## src/rtl/adder_pkg.sv

```systemverilog
// Shared types and default sizing for the chunked pipelined adder.
package adder_pkg;

   localparam int DEFAULT_WIDTH = 16;
   localparam int DEFAULT_CHUNK = 4;

   typedef enum logic [1:0] {
      ADD = 2'd0,
      SUB = 2'd1,
      ADC = 2'd2,
      SBB = 2'd3
   } op_t;

endpackage

```

## src/rtl/adder_slice.sv

```systemverilog
// One CHUNK-bit ripple slice: sum, carry out, and the carry into its MSB
// (the latter feeds signed-overflow detection in the top slice).
module adder_slice #(
   parameter int CHUNK = 4
) (
   input  logic [CHUNK-1:0] a,
   input  logic [CHUNK-1:0] b,
   input  logic             cin,
   output logic [CHUNK-1:0] sum,
   output logic             cout,
   output logic             c_msb
);

   logic [CHUNK:0] full;

   assign full  = {1'b0, a} + {1'b0, b} + (CHUNK+1)'(cin);
   assign sum   = full[CHUNK-1:0];
   assign cout  = full[CHUNK];
   // sum bit = a ^ b ^ carry_in, so the carry into the MSB falls out directly
   assign c_msb = full[CHUNK-1] ^ a[CHUNK-1] ^ b[CHUNK-1];

endmodule

```

## src/rtl/adder_pipe.sv

```systemverilog
// Carry-pipelined adder/subtractor: chunk k resolves in stage k, upper operand
// chunks ride along behind it. Define ADDER_PIPE_SAT_EN for signed saturation.
module adder_pipe
   import adder_pkg::*;
#(
   parameter int WIDTH = DEFAULT_WIDTH,
   parameter int CHUNK = DEFAULT_CHUNK
) (
   input  logic             clk,
   input  logic             rst,
   input  logic             in_valid,
   output logic             in_ready,
   input  logic [WIDTH-1:0] a,
   input  logic [WIDTH-1:0] b,
   input  op_t              op,
   input  logic             cin,
   output logic             out_valid,
   input  logic             out_ready,
   output logic [WIDTH-1:0] z,
   output logic             cout,
   output logic             oflow,
   output logic             zero
);

   localparam int STAGES = WIDTH / CHUNK;

   if (WIDTH % CHUNK != 0) begin : g_size_check
      $error("adder_pipe: WIDTH must be a multiple of CHUNK");
   end

   logic             advance;
   logic [WIDTH-1:0] b_op;
   logic             c_first;

   logic [STAGES-1:0] v_q;
   logic [STAGES-1:0] v_cur;
   logic [STAGES-1:0] c_cur;
   logic [STAGES-1:0] sl_co;
   logic              c_q    [STAGES];
   logic              sl_cm  [STAGES];
   logic [CHUNK-1:0]  sl_sum [STAGES];
   logic [WIDTH-1:0]  a_cur  [STAGES];
   logic [WIDTH-1:0]  b_cur  [STAGES];
   logic [WIDTH-1:0]  s_cur  [STAGES];
   logic [WIDTH-1:0]  s_nx   [STAGES];
   logic [WIDTH-1:0]  a_q    [STAGES];
   logic [WIDTH-1:0]  b_q    [STAGES];
   logic [WIDTH-1:0]  s_q    [STAGES];

   logic [WIDTH-1:0] z_raw;
   logic [WIDTH-1:0] z_fin;
   logic             ovf_raw;

   assign advance   = !v_q[STAGES-1] || out_ready;
   assign in_ready  = advance;
   assign out_valid = v_q[STAGES-1];

   // subtraction is a + ~b + carry-in; cin only matters for ADC/SBB
   always_comb begin
      b_op    = b;
      c_first = 1'b0;
      case (op)
         ADD:     begin b_op = b;  c_first = 1'b0; end
         SUB:     begin b_op = ~b; c_first = 1'b1; end
         ADC:     begin b_op = b;  c_first = cin;  end
         SBB:     begin b_op = ~b; c_first = !cin; end
         default: begin b_op = b;  c_first = 1'b0; end
      endcase
   end

   always_comb begin
      v_cur    = '0;
      c_cur    = '0;
      a_cur[0] = a;
      b_cur[0] = b_op;
      s_cur[0] = '0;
      c_cur[0] = c_first;
      v_cur[0] = in_valid;
      for (int k = 1; k < STAGES; k++) begin
         a_cur[k] = a_q[k-1];
         b_cur[k] = b_q[k-1];
         s_cur[k] = s_q[k-1];
         c_cur[k] = c_q[k-1];
         v_cur[k] = v_q[k-1];
      end
   end

   // operands shift right one chunk per stage; finished chunks shift in from the top
   for (genvar k = 0; k < STAGES; k++) begin : g_stage
      adder_slice #(.CHUNK(CHUNK)) u_slice (
         .a     (a_cur[k][CHUNK-1:0]),
         .b     (b_cur[k][CHUNK-1:0]),
         .cin   (c_cur[k]),
         .sum   (sl_sum[k]),
         .cout  (sl_co[k]),
         .c_msb (sl_cm[k])
      );
      assign s_nx[k] = (s_cur[k] >> CHUNK) | (WIDTH'(sl_sum[k]) << (WIDTH - CHUNK));
   end

   assign z_raw   = s_nx[STAGES-1];
   assign ovf_raw = sl_cm[STAGES-1] ^ sl_co[STAGES-1];

`ifdef ADDER_PIPE_SAT_EN
   // a's MSB is the low chunk's top bit by the time it reaches the last stage
   always_comb begin
      z_fin = z_raw;
      if (ovf_raw) begin
         z_fin = a_cur[STAGES-1][CHUNK-1] ? {1'b1, {(WIDTH-1){1'b0}}}
                                          : {1'b0, {(WIDTH-1){1'b1}}};
      end
   end
`else
   assign z_fin = z_raw;
`endif

   always_ff @(posedge clk) begin
      if (rst) begin
         v_q   <= '0;
         z     <= '0;
         cout  <= 1'b0;
         oflow <= 1'b0;
         zero  <= 1'b0;
      end else if (advance) begin
         v_q <= v_cur;
         if (v_cur[STAGES-1]) begin
            z     <= z_fin;
            cout  <= sl_co[STAGES-1];
            oflow <= ovf_raw;
            zero  <= (z_fin == '0);
         end
      end
   end

   always_ff @(posedge clk) begin
      if (advance) begin
         for (int k = 0; k < STAGES; k++) begin
            a_q[k] <= a_cur[k] >> CHUNK;
            b_q[k] <= b_cur[k] >> CHUNK;
            s_q[k] <= s_nx[k];
            c_q[k] <= sl_co[k];
         end
      end
   end

endmodule

```

## config.mk

```make
export PLATFORM = asap7
export DESIGN_NAME = adder_pipe
export DESIGN_NICKNAME = d
export VERILOG_FILES = /design/src/rtl/adder_pkg.sv /design/src/rtl/adder_slice.sv /design/src/rtl/adder_pipe.sv
export SDC_FILE = /design/constraint.sdc
export NUM_CORES = 1
export LEC_CHECK = 0
export BUFFER_PORTS_ARGS = -buffer_cell BUFx2_ASAP7_75t_R
export CAP_MARGIN = 20
export CORE_AREA = 0.5 0.5 16.4 11.9
export CORNER = TC
export DETAILED_ROUTE_END_ITERATION = 8
export DIE_AREA = 0 0 16.9 12.4
export PLACE_DENSITY = 0.56
export RECOVER_POWER = 50
export SYNTH_ARGS = -nofsm -noshare
export SYNTH_HDL_FRONTEND = slang
export SYNTH_SLANG_ARGS = --single-unit
```

## constraint.sdc

```tcl
# times in ps, capacitances in fF
create_clock -name clk -period 410 [get_ports clk]
set_input_delay 41 -clock clk [delete_from_list [all_inputs] [get_ports clk]]
set_output_delay 41 -clock clk [all_outputs]
set_load 2 [all_outputs]
```

==> qor.yml, run 1 <==
cp-startpoint: "v_q[3]"
n_antenna_cell: 0
status: "finished, final reports clean"
ys.warnings.count: 1
crit_required_ps: 369
routedLengthm2_um: 474
design_area_um2: 68.9
antenna_left: 0
min_period_over_period_pct: 86.0
initial_core_util_pct: 33.8
final_cell_count_no_fill: 578
synthTopCellsByCount: "DFFHQNx1, INVx1, AND2x2"
io-pin-count: 60
cts_tree: "done"
htreeDepth: 3
place_area_um2: 66.1
syn_inst: 423
wire_per_inst_um: 1.54
layout-drive-gt1-share_pct: 41.5
synth.net_count: 474
power_per_cell_area_nw_per_um2: 10100
worstRegToRegCells: 9
insertion_delay_ps: 65
crit_top_cell: "BUFx2"
synthTopCellsByArea: "DFFHQNx1, AOI21x1, AND2x2"
finalHoldViolations: 0
path_depth: 4
crit_chain: "NOR2x2, INVx3, BUFx2, BUFx2"
cp-start-kind: "flop"
clock-sinks: 98
synthFlopType: "DFFHQNx1"
slowest_delay_ps: 69
grt_max_degree: 53
slew_violations: 0
hp-start: "out_ready"
skew_ps: 4.11
crit_path_max_fanout: 30
finalWeightedCongestion: 0.523
cts_made_buffers: 9
area_growth_pct: 13.7
tns_ps: 0
wl_m4_um: 61
yosysTopAreaCell: "DFFHQNx1"
grt_pass1_wl_um: 1500
ys_types: 24
ys_seq_elements: 98
fp-row-count: 42
topRoutingLayerUsed: "M5"
fill_cells: 883
portBuffers: 59
clk_pin_slew_ps: 28
die_area_um2: 210
first_global_vias: 3269
synth_area_um2: 60.7
dieWidth_um: 16.9
final_nets: 540
seq_area_frac_synth_pct: 47.1
r2r_start: "b_q[2][0]"
hold_ws_ps: 3.43
power.leakage_nw: 58.2
drt_iter0_drc: 90
slew_headroom_pct: 50.6
reg2reg_slack_ps: 63
path_buf_inv: 3
grt_usage_pct: 5.63
cts-root-buf: "BUFx4"
wl_m3_um: 341
yosysTopAreaCellShare_pct: 47.1
max_cap_viol_count: 0
grt_overflow: 0
num_vias: 3395
clk_path_buf_depth: 2
coreArea_um2: 179
async_flop_share_pct: 0
viasPerCell: 5.87
critPathKind: "flop to output pin"
setup_viol_count_final: 0
postCtsSetupBuffers: 0
cp_top_family: "buffers and inverters"
tightest_slew_ps: 158
cp.arrival_ps: 312
dp.cells: 548
yosysMostFrequentCell: "DFFHQNx1"
die_y_um: 12.4
hold_path.class: "primary input to flop"
drc: 0
cp_slowest_cell: "DFFHQNx1"
rsz0062_at_grt: "no"
dr.pass1.iters: 4
cp-end-kind: "output pin"
synth.avg_cell_area_um2: 0.143
fmax_mhz: 2840
ir_drop_v: 0.00332
drt-total-wl_um: 893
period_minus_slack_ps: 353
dpl.hpwl_um: 666
min_delay_path_depth: 3
-- final timing paths --
kind	endpoint
hold reg to reg	b_q[1][6]
hold / removal	s_q[2][15]
setup / recovery	in_ready
setup reg to reg	zero
-- registers in the layout, summed over array words and instances, names as in the netlist --
name,cells
a_q,24
b_q,24
c_q,3
cout,1
oflow,1
s_q,24
v_q,4
z,16
zero,1
-- through the flow --
stage	power, W	setup WS (ps)	utilization, %
after floorplan	0.000506	69.8	-
after CTS	0.000700	62.6	38.5
after global placement	0.000530	70.2	36.8
after detailed placement	0.000531	63.5	36.8
final	0.000694	57.4	38.4
after global routing	0.000716	42.2	38.4
-- worst register-to-register path: stages (launching register included) --
cell      delay [ps]
DFFHQNx1          52
INVx1             20
FAx1              34
MAJx2             37
MAJx2             30
INVx1             13
FAx1              57
AND4x1            38
AND4x1            31
OA21x2            22
-- cells by family after synthesis --
group / after synthesis / synth area share (%)
adder cells (fa/ha/maj): 19 / 5.55
AND/OR/NAND/NOR: 108 / 15.9
buffers and inverters: 69 / 6.59
flip-flops: 98 / 47.1
AO/OA/AOI/OAI: 103 / 18.0
XOR/XNOR: 26 / 6.88
-- report_power, final --
| part | total (W) | switching, W | internal [W] |
|---|---|---|---|
| clock network | 0.000174 | 0.0000917 | 0.0000820 |
| registers | 0.000387 | 0.0000379 | 0.000350 |
| logic | 0.000132 | 0.0000584 | 0.0000740 |
-- final cells by class --
type,count,area (um^2),area share (%)
inverter,46,2.04,2.96
clock buffer,14,1.78,2.58
timing repair buffer,78,5.85,8.48
sequential,98,28.6,41.4
tap,84,2.45,3.55
multi-input combinational,256,28.1,40.7
clock inverter,2,0.175,0.254
-- cell usage in the layout, fill, tap and decap left out --
| cell type | Yosys | final |
|---|---|---|
| DFFHQNx1 | 98 | 98 |
| FAx1 | 12 | 12 |
| AND5x1 | 1 | 1 |
| MAJx2 | 7 | 7 |
| NAND2x1 | 28 | 28 |
| INVx3 | 1 | 2 |
| NOR2x1 | 28 | 28 |
| OR2x2 | 2 | 2 |
| OA211x2 | 19 | 19 |
| AND2x2 | 41 | 41 |
| INVx1 | 45 | 45 |
| OA21x2 | 13 | 13 |
| XOR2x2 | 15 | 15 |
| INVx5 | 0 | 1 |
| BUFx3 | 10 | 2 |
| AND4x1 | 4 | 4 |
| NOR2x2 | 2 | 2 |
| BUFx4f | 3 | 3 |
| OR3x1 | 2 | 2 |
| AO21x1 | 34 | 34 |
| XNOR2x2 | 11 | 11 |
| BUFx10 | 0 | 1 |
| BUFx24 | 0 | 1 |
| AOI211x1 | 1 | 1 |
| BUFx4 | 0 | 9 |
| AOI21x1 | 35 | 35 |
| BUFx2 | 10 | 76 |
| OAI21x1 | 1 | 1 |
-- layer usage --
layer / vias to the layer above / GRT usage [%]
M5: 0 / 1.26
M1: 1454 / -
M3: 103 / 8.67
M2: 1812 / 15.5
M6: 0 / 0
M4: 26 / 2.45
M7: - / 0
-- what timing repair did --
| action | 4_1_cts | 5_1_grt |
|---|---|---|
| endpoints found under the setup margin | 0 | 0 |
| endpoints found under the hold margin | 14 | 0 |
| resized for setup | 0 | 0 |
| hold buffers | 14 | 0 |
No activity file was read; power rests on OpenSTA's default activity.
==> run 2: changes to the inputs <==
--- a/config.mk
+++ b/config.mk
@@ -7,12 +7,16 @@
 export LEC_CHECK = 0
 export BUFFER_PORTS_ARGS = -buffer_cell BUFx2_ASAP7_75t_R
 export CAP_MARGIN = 20
-export CORE_AREA = 0.5 0.5 16.4 11.9
+export CELL_PAD_IN_SITES_DETAIL_PLACEMENT = 0
+export CELL_PAD_IN_SITES_GLOBAL_PLACEMENT = 1
+export CORE_AREA = 0.5 0.5 17.4 12.6
 export CORNER = TC
 export DETAILED_ROUTE_END_ITERATION = 8
-export DIE_AREA = 0 0 16.9 12.4
-export PLACE_DENSITY = 0.56
+export DIE_AREA = 0 0 17.9 13.1
+export PLACE_DENSITY = 0.65
 export RECOVER_POWER = 50
 export SYNTH_ARGS = -nofsm -noshare
 export SYNTH_HDL_FRONTEND = slang
+export SYNTH_HIERARCHICAL = 1
+export SYNTH_MINIMUM_KEEP_SIZE = 0
 export SYNTH_SLANG_ARGS = --single-unit
==> qor.yml, run 2 <==
p_sw_w: 0.000202
die_area_um2: 234
layout-drive-gt1-share_pct: 44.6
power.share.clock_pct: 24.1
crit_chain: "INVx1, FAx1, INVx1, FAx1, INVx1, MAJx3, MAJx2, XOR2x2, OR3x1, OA211x2"
insertion_delay_ps: 67
cts_tree: "done"
ys.warnings.count: 36
coreArea_um2: 200
n_antenna_cell: 0
dr.pass1.iters: 3
skew_ps: 4.74
die_y_um: 13.1
power_per_cell_area_nw_per_um2: 10000
crit_path_max_fanout: 2
cts_resized: 0
worstRegToRegCells: 10
cp-end-kind: "flop"
cp.arrival_ps: 395
syn_inst: 499
synth.net_count: 546
combPwrFrac_pct: 25.8
min_period_over_period_pct: 81.1
clk_pin_slew_ps: 29
postCtsSetupBuffers: 0
final_common_cell: "DFFHQNx1"
htreeDepth: 3
slowest_delay_ps: 53
viasPerCell: 6.03
seqPwrFrac_pct: 50.0
antenna_left: 0
grt_max_degree: 56
crit_required_ps: 472
cp_top_family: "adder cells"
num_vias: 3908
portBuffers: 59
synth_area_um2: 68.4
wire_per_inst_um: 1.55
setup_viol_count_final: 0
initial_core_util_pct: 34.2
finalWeightedCongestion: 0.517
cts-root-buf: "BUFx4"
mostFrequentLayoutCells: "DFFHQNx1, INVx1, BUFx2, NAND2x1, OA21x2"
ir_drop_v: 0.00233
hold_ws_ps: 7.41
cp-startpoint: "b_q[2][0]"
max_cap_viol_count: 0
path_depth: 10
min_delay_path_depth: 3
r2r-end: "oflow"
drt_iter0_drc: 93
cp-start-kind: "flop"
grt_overflow: 0
reg2reg_slack_ps: 77
path_buf_inv: 3
crit_top_cell: "INVx1"
dpl.hpwl_um: 724
design_area_um2: 74.1
rsz0062_at_grt: "no"
finalHoldViolations: 0
critPathCapture: "oflow"
tightest_slew_ps: 184
first_global_vias: 3560
grt_pass1_wl_um: 1670
dieWidth_um: 17.9
slew_headroom_pct: 42.6
status: "finished, final reports clean"
hold_buffers: 14
cts_made_buffers: 9
synth.avg_cell_area_um2: 0.137
cp_slowest_cell: "DFFHQNx1"
fp-row-count: 44
area_growth_pct: 8.44
drc: 0
r2r_start: "b_q[2][0]"
hold_path.class: "primary input to flop"
place_area_um2: 71.1
tns_ps: 0
reg.largest.list: "a_q: 24 flops, b_q: 24 flops, s_q: 24 flops"
grt_usage_pct: 5.60
critPathKind: "flop to flop"
drt-total-wl_um: 1010
clock-sinks: 98
sw_frac_of_total_pct: 27.2
fmax_mhz: 3010
period_minus_slack_ps: 333
clk_path_buf_depth: 2
intPower_w: 0.000541
final_nets: 602
io-pin-count: 60
power.leakage_nw: 61.5
slew_violations: 0
[run 2: cell type report]
type                            instances  area (um^2)
Clock buffer                           14         1.85
Clock inverter                          2        0.146
Fill cell                             971          126
Inverter                               79         3.50
Multi-Input combinational cell        288         31.6
Sequential cell                        98         28.6
Tap cell                               88         2.57
Timing Repair Buffer                   79         5.89
[run 2: worst reg2reg max path: stages, from the launching register on]
cell and delay, ps:
DFFHQNx1 53, INVx1 18, FAx1 32, INVx1 22, FAx1 33, INVx1 17, MAJx3 34, MAJx2 30
XOR2x2 27, OR3x1 28, OA211x2 36
[run 2: worst min-delay path by stage]
| stage | start | slack [ps] | to |
|---|---|---|---|
| after global routing | a[5] | 3 | a_q[0][1] |
| after CTS | a[7] | 5 | a_q[0][3] |
| after floorplan | rst | 36 | v_q[3] |
| after global placement | b_q[0][11] | 54 | b_q[1][7] |
| after detailed placement | s_q[0][15] | 54 | s_q[1][11] |
| final | a[7] | 7 | a_q[0][3] |
[run 2: power groups by stage]
stage | registers [W] | clock network [W] | logic [W]
6_report | 0.000372 | 0.000179 | 0.000192
4_1_cts | 0.000372 | 0.000184 | 0.000194
5_1_grt | 0.000375 | 0.000191 | 0.000204
3_3_place_gp | 0.000384 | 0 | 0.000190
2_1_floorplan | 0.000381 | 0 | 0.000177
3_5_place_dp | 0.000384 | 0 | 0.000191
[run 2: metrics by stage]
step | cells | power (W) | setup WS [ps] | util [%]
after floorplan | 499 | 0.000558 | 94.8 | -
after global placement | 618 | 0.000574 | 84.7 | 35.5
after detailed placement | 618 | 0.000575 | 81.7 | 35.5
after CTS | 648 | 0.000750 | 75.4 | 37.0
after global routing | 648 | 0.000770 | 58.1 | 37.0
final | 648 | 0.000743 | 77.3 | 37.0
[run 2: per-layer routing]
| metal | vias up | wire length [um] | GRT usage [%] | share of wire [%] |
|---|---|---|---|---|
| M6 | 0 | 0 | 0 | 0 |
| M7 | - | 0 | 0 | 0 |
| M5 | 0 | 21 | 1.48 | 2.1 |
| M4 | 33 | 58 | 2.30 | 5.8 |
| M3 | 119 | 388 | 9.11 | 39 |
| M1 | 1680 | - | - | - |
| M2 | 2076 | 536 | 14.6 | 53 |
==> run 3: changes to the inputs <==
--- a/config.mk
+++ b/config.mk
@@ -5,15 +5,16 @@
 export SDC_FILE = /design/constraint.sdc
 export NUM_CORES = 1
 export LEC_CHECK = 0
+export ABC_AREA = 1
 export BUFFER_PORTS_ARGS = -buffer_cell BUFx2_ASAP7_75t_R
 export CAP_MARGIN = 20
 export CELL_PAD_IN_SITES_DETAIL_PLACEMENT = 0
 export CELL_PAD_IN_SITES_GLOBAL_PLACEMENT = 1
-export CORE_AREA = 0.5 0.5 17.4 12.6
+export CORE_AREA = 0.5 0.5 17.1 12.4
 export CORNER = TC
 export DETAILED_ROUTE_END_ITERATION = 8
-export DIE_AREA = 0 0 17.9 13.1
-export PLACE_DENSITY = 0.65
+export DIE_AREA = 0 0 17.6 12.9
+export PLACE_DENSITY = 0.68
 export RECOVER_POWER = 50
 export SYNTH_ARGS = -nofsm -noshare
 export SYNTH_HDL_FRONTEND = slang
==> constraint.sdc (replaced) <==
# times in ps, capacitances in fF
create_clock -name clk -period 305 [get_ports clk]
set_input_delay 30.5 -clock clk [delete_from_list [all_inputs] [get_ports clk]]
set_output_delay 30.5 -clock clk [all_outputs]
set_load 2 [all_outputs]
==> qor.yml, run 3 <==
power.leakage_nw: 61.7
htreeDepth: 3
cp_slowest_cell: "DFFHQNx1"
initial_core_util_pct: 34.5
dieWidth_um: 17.6
viasPerCell: 5.65
crit_top_cell: "FAx1"
final_common_cell: "DFFHQNx1"
place_ws_ps: 6.97
synth_area_um2: 66.3
hold_path.class: "primary input to flop"
dp.cells: 636
tns_ps: 0
rsz0062_at_grt: "yes"
drc: 0
grt_overflow: 0
crit_chain: "INVx2, FAx1, INVx4, FAx1, INVx1, NAND2x1, AOI22x1, XNOR2x2, NOR2x1, OA21x2"
cp_top_family: "adder cells"
cp-end-kind: "flop"
path_buf_inv: 3
fill_cells: 965
die_y_um: 12.9
clock-sinks: 98
fmax_mhz: 3430
wire_per_inst_um: 1.44
ff_latch_area_um2: 28.6
max_cap_viol_count: 0
slew_headroom_pct: 38.4
crit_required_ps: 361
ir_drop_v: 0.00692
clk_path_buf_depth: 2
cp.arrival_ps: 348
die_area_um2: 227
finalWeightedCongestion: 0.511
cts-root-buf: "BUFx4"
clk_pin_slew_ps: 31
mostFrequentLayoutCells: "DFFHQNx1, BUFx2, AO21x1, INVx1, NOR2x1"
finalWorstSetupSlack_ps: 13.0
io-pin-count: 60
multi_input_area_um2: 31.0
dr.pass1.iters: 3
cts_tree: "done"
critPathKind: "flop to flop"
design_area_um2: 77.1
portBuffers: 59
syn_inst: 511
skew_ps: 5.10
setup_viol_count_final: 0
num_vias: 3894
synth.avg_cell_area_um2: 0.130
coreArea_um2: 192
drt_iter0_drc: 75
cp-start-kind: "flop"
slowest_delay_ps: 58
final_nets: 645
grt_usage_pct: 5.84
power_per_cell_area_nw_per_um2: 14500
layout-drive-gt1-share_pct: 30.8
finalHoldViolations: 0
min_period_over_period_pct: 95.7
grt_pass1_wl_um: 1700
n_antenna_cell: 0
status: "finished, final reports clean"
area_growth_pct: 16.4
cts_made_buffers: 9
grt_max_degree: 69
place_area_um2: 71.5
insertion_delay_ps: 68
first_global_vias: 3776
fp-row-count: 43
drt-total-wl_um: 990
crit_path_max_fanout: 2
dpl.hpwl_um: 740
slew_violations: 0
synth.net_count: 558
period_minus_slack_ps: 292
tightest_slew_ps: 197
reg.largest.list: "a_q: 24 flops, b_q: 24 flops, s_q: 24 flops"
antenna_left: 0
ys.warnings.count: 36
final_cell_count_no_fill: 689
-- run 3: repair_timing --
| action | in CTS | in global routing |
|---|---|---|
| hold endpoints to repair | 17 | 7 |
| gates resized for setup | 0 | 1 |
| hold buffers | 29 | 7 |
| setup endpoints to repair | 0 | 2 |
| setup buffers | 0 | 1 |
-- run 3: worst paths after layout --
path              from        end  slack [ps]  depth (start not counted)
min              b[11]  b_q[0][7]           4                          3
max          a_q[2][0]      oflow          13                         10
min reg2reg     v_q[1]     v_q[2]          50                          1
max reg2reg  a_q[2][0]      oflow          13                         10
-- run 3: power breakdown --
part           internal (W)  leakage (nW)  switching [W]
logic              0.000135          35.1       0.000132
clock network      0.000189          4.29       0.000138
registers          0.000472          22.3      0.0000527
total              0.000796          61.7       0.000322
-- run 3: final cells by class --
type	instances	area share (%)
clock buffers	13	3.46
multi-input cells	292	40.2
flip-flops and latches	98	37.0
well taps	86	3.25
repair buffers	101	9.62
clock inverters	3	0.643
inverters	96	5.75
-- run 3: through the flow --
step,total power [W],utilization [%],hold WS (ps)
2_1_floorplan,0.000765,-,38.7
3_3_place_gp,0.000799,37.3,51.4
3_5_place_dp,0.000802,37.3,53.6
4_1_cts,0.00113,40.0,0.441
5_1_grt,0.00116,40.2,0.190
6_report,0.00112,40.2,4.38
-- run 3: per-layer routing --
metal | wire length [um] | GRT usage, %
M2 | 518 | 15.6
M3 | 396 | 9.45
M4 | 59 | 2.58
M5 | 16 | 1.29
M6 | 0 | 0
M7 | 0 | 0
-- run 3: worst min-delay path: stages --
cell,delay [ps]
BUFx2,14
XOR2x2,26
AO21x1,19
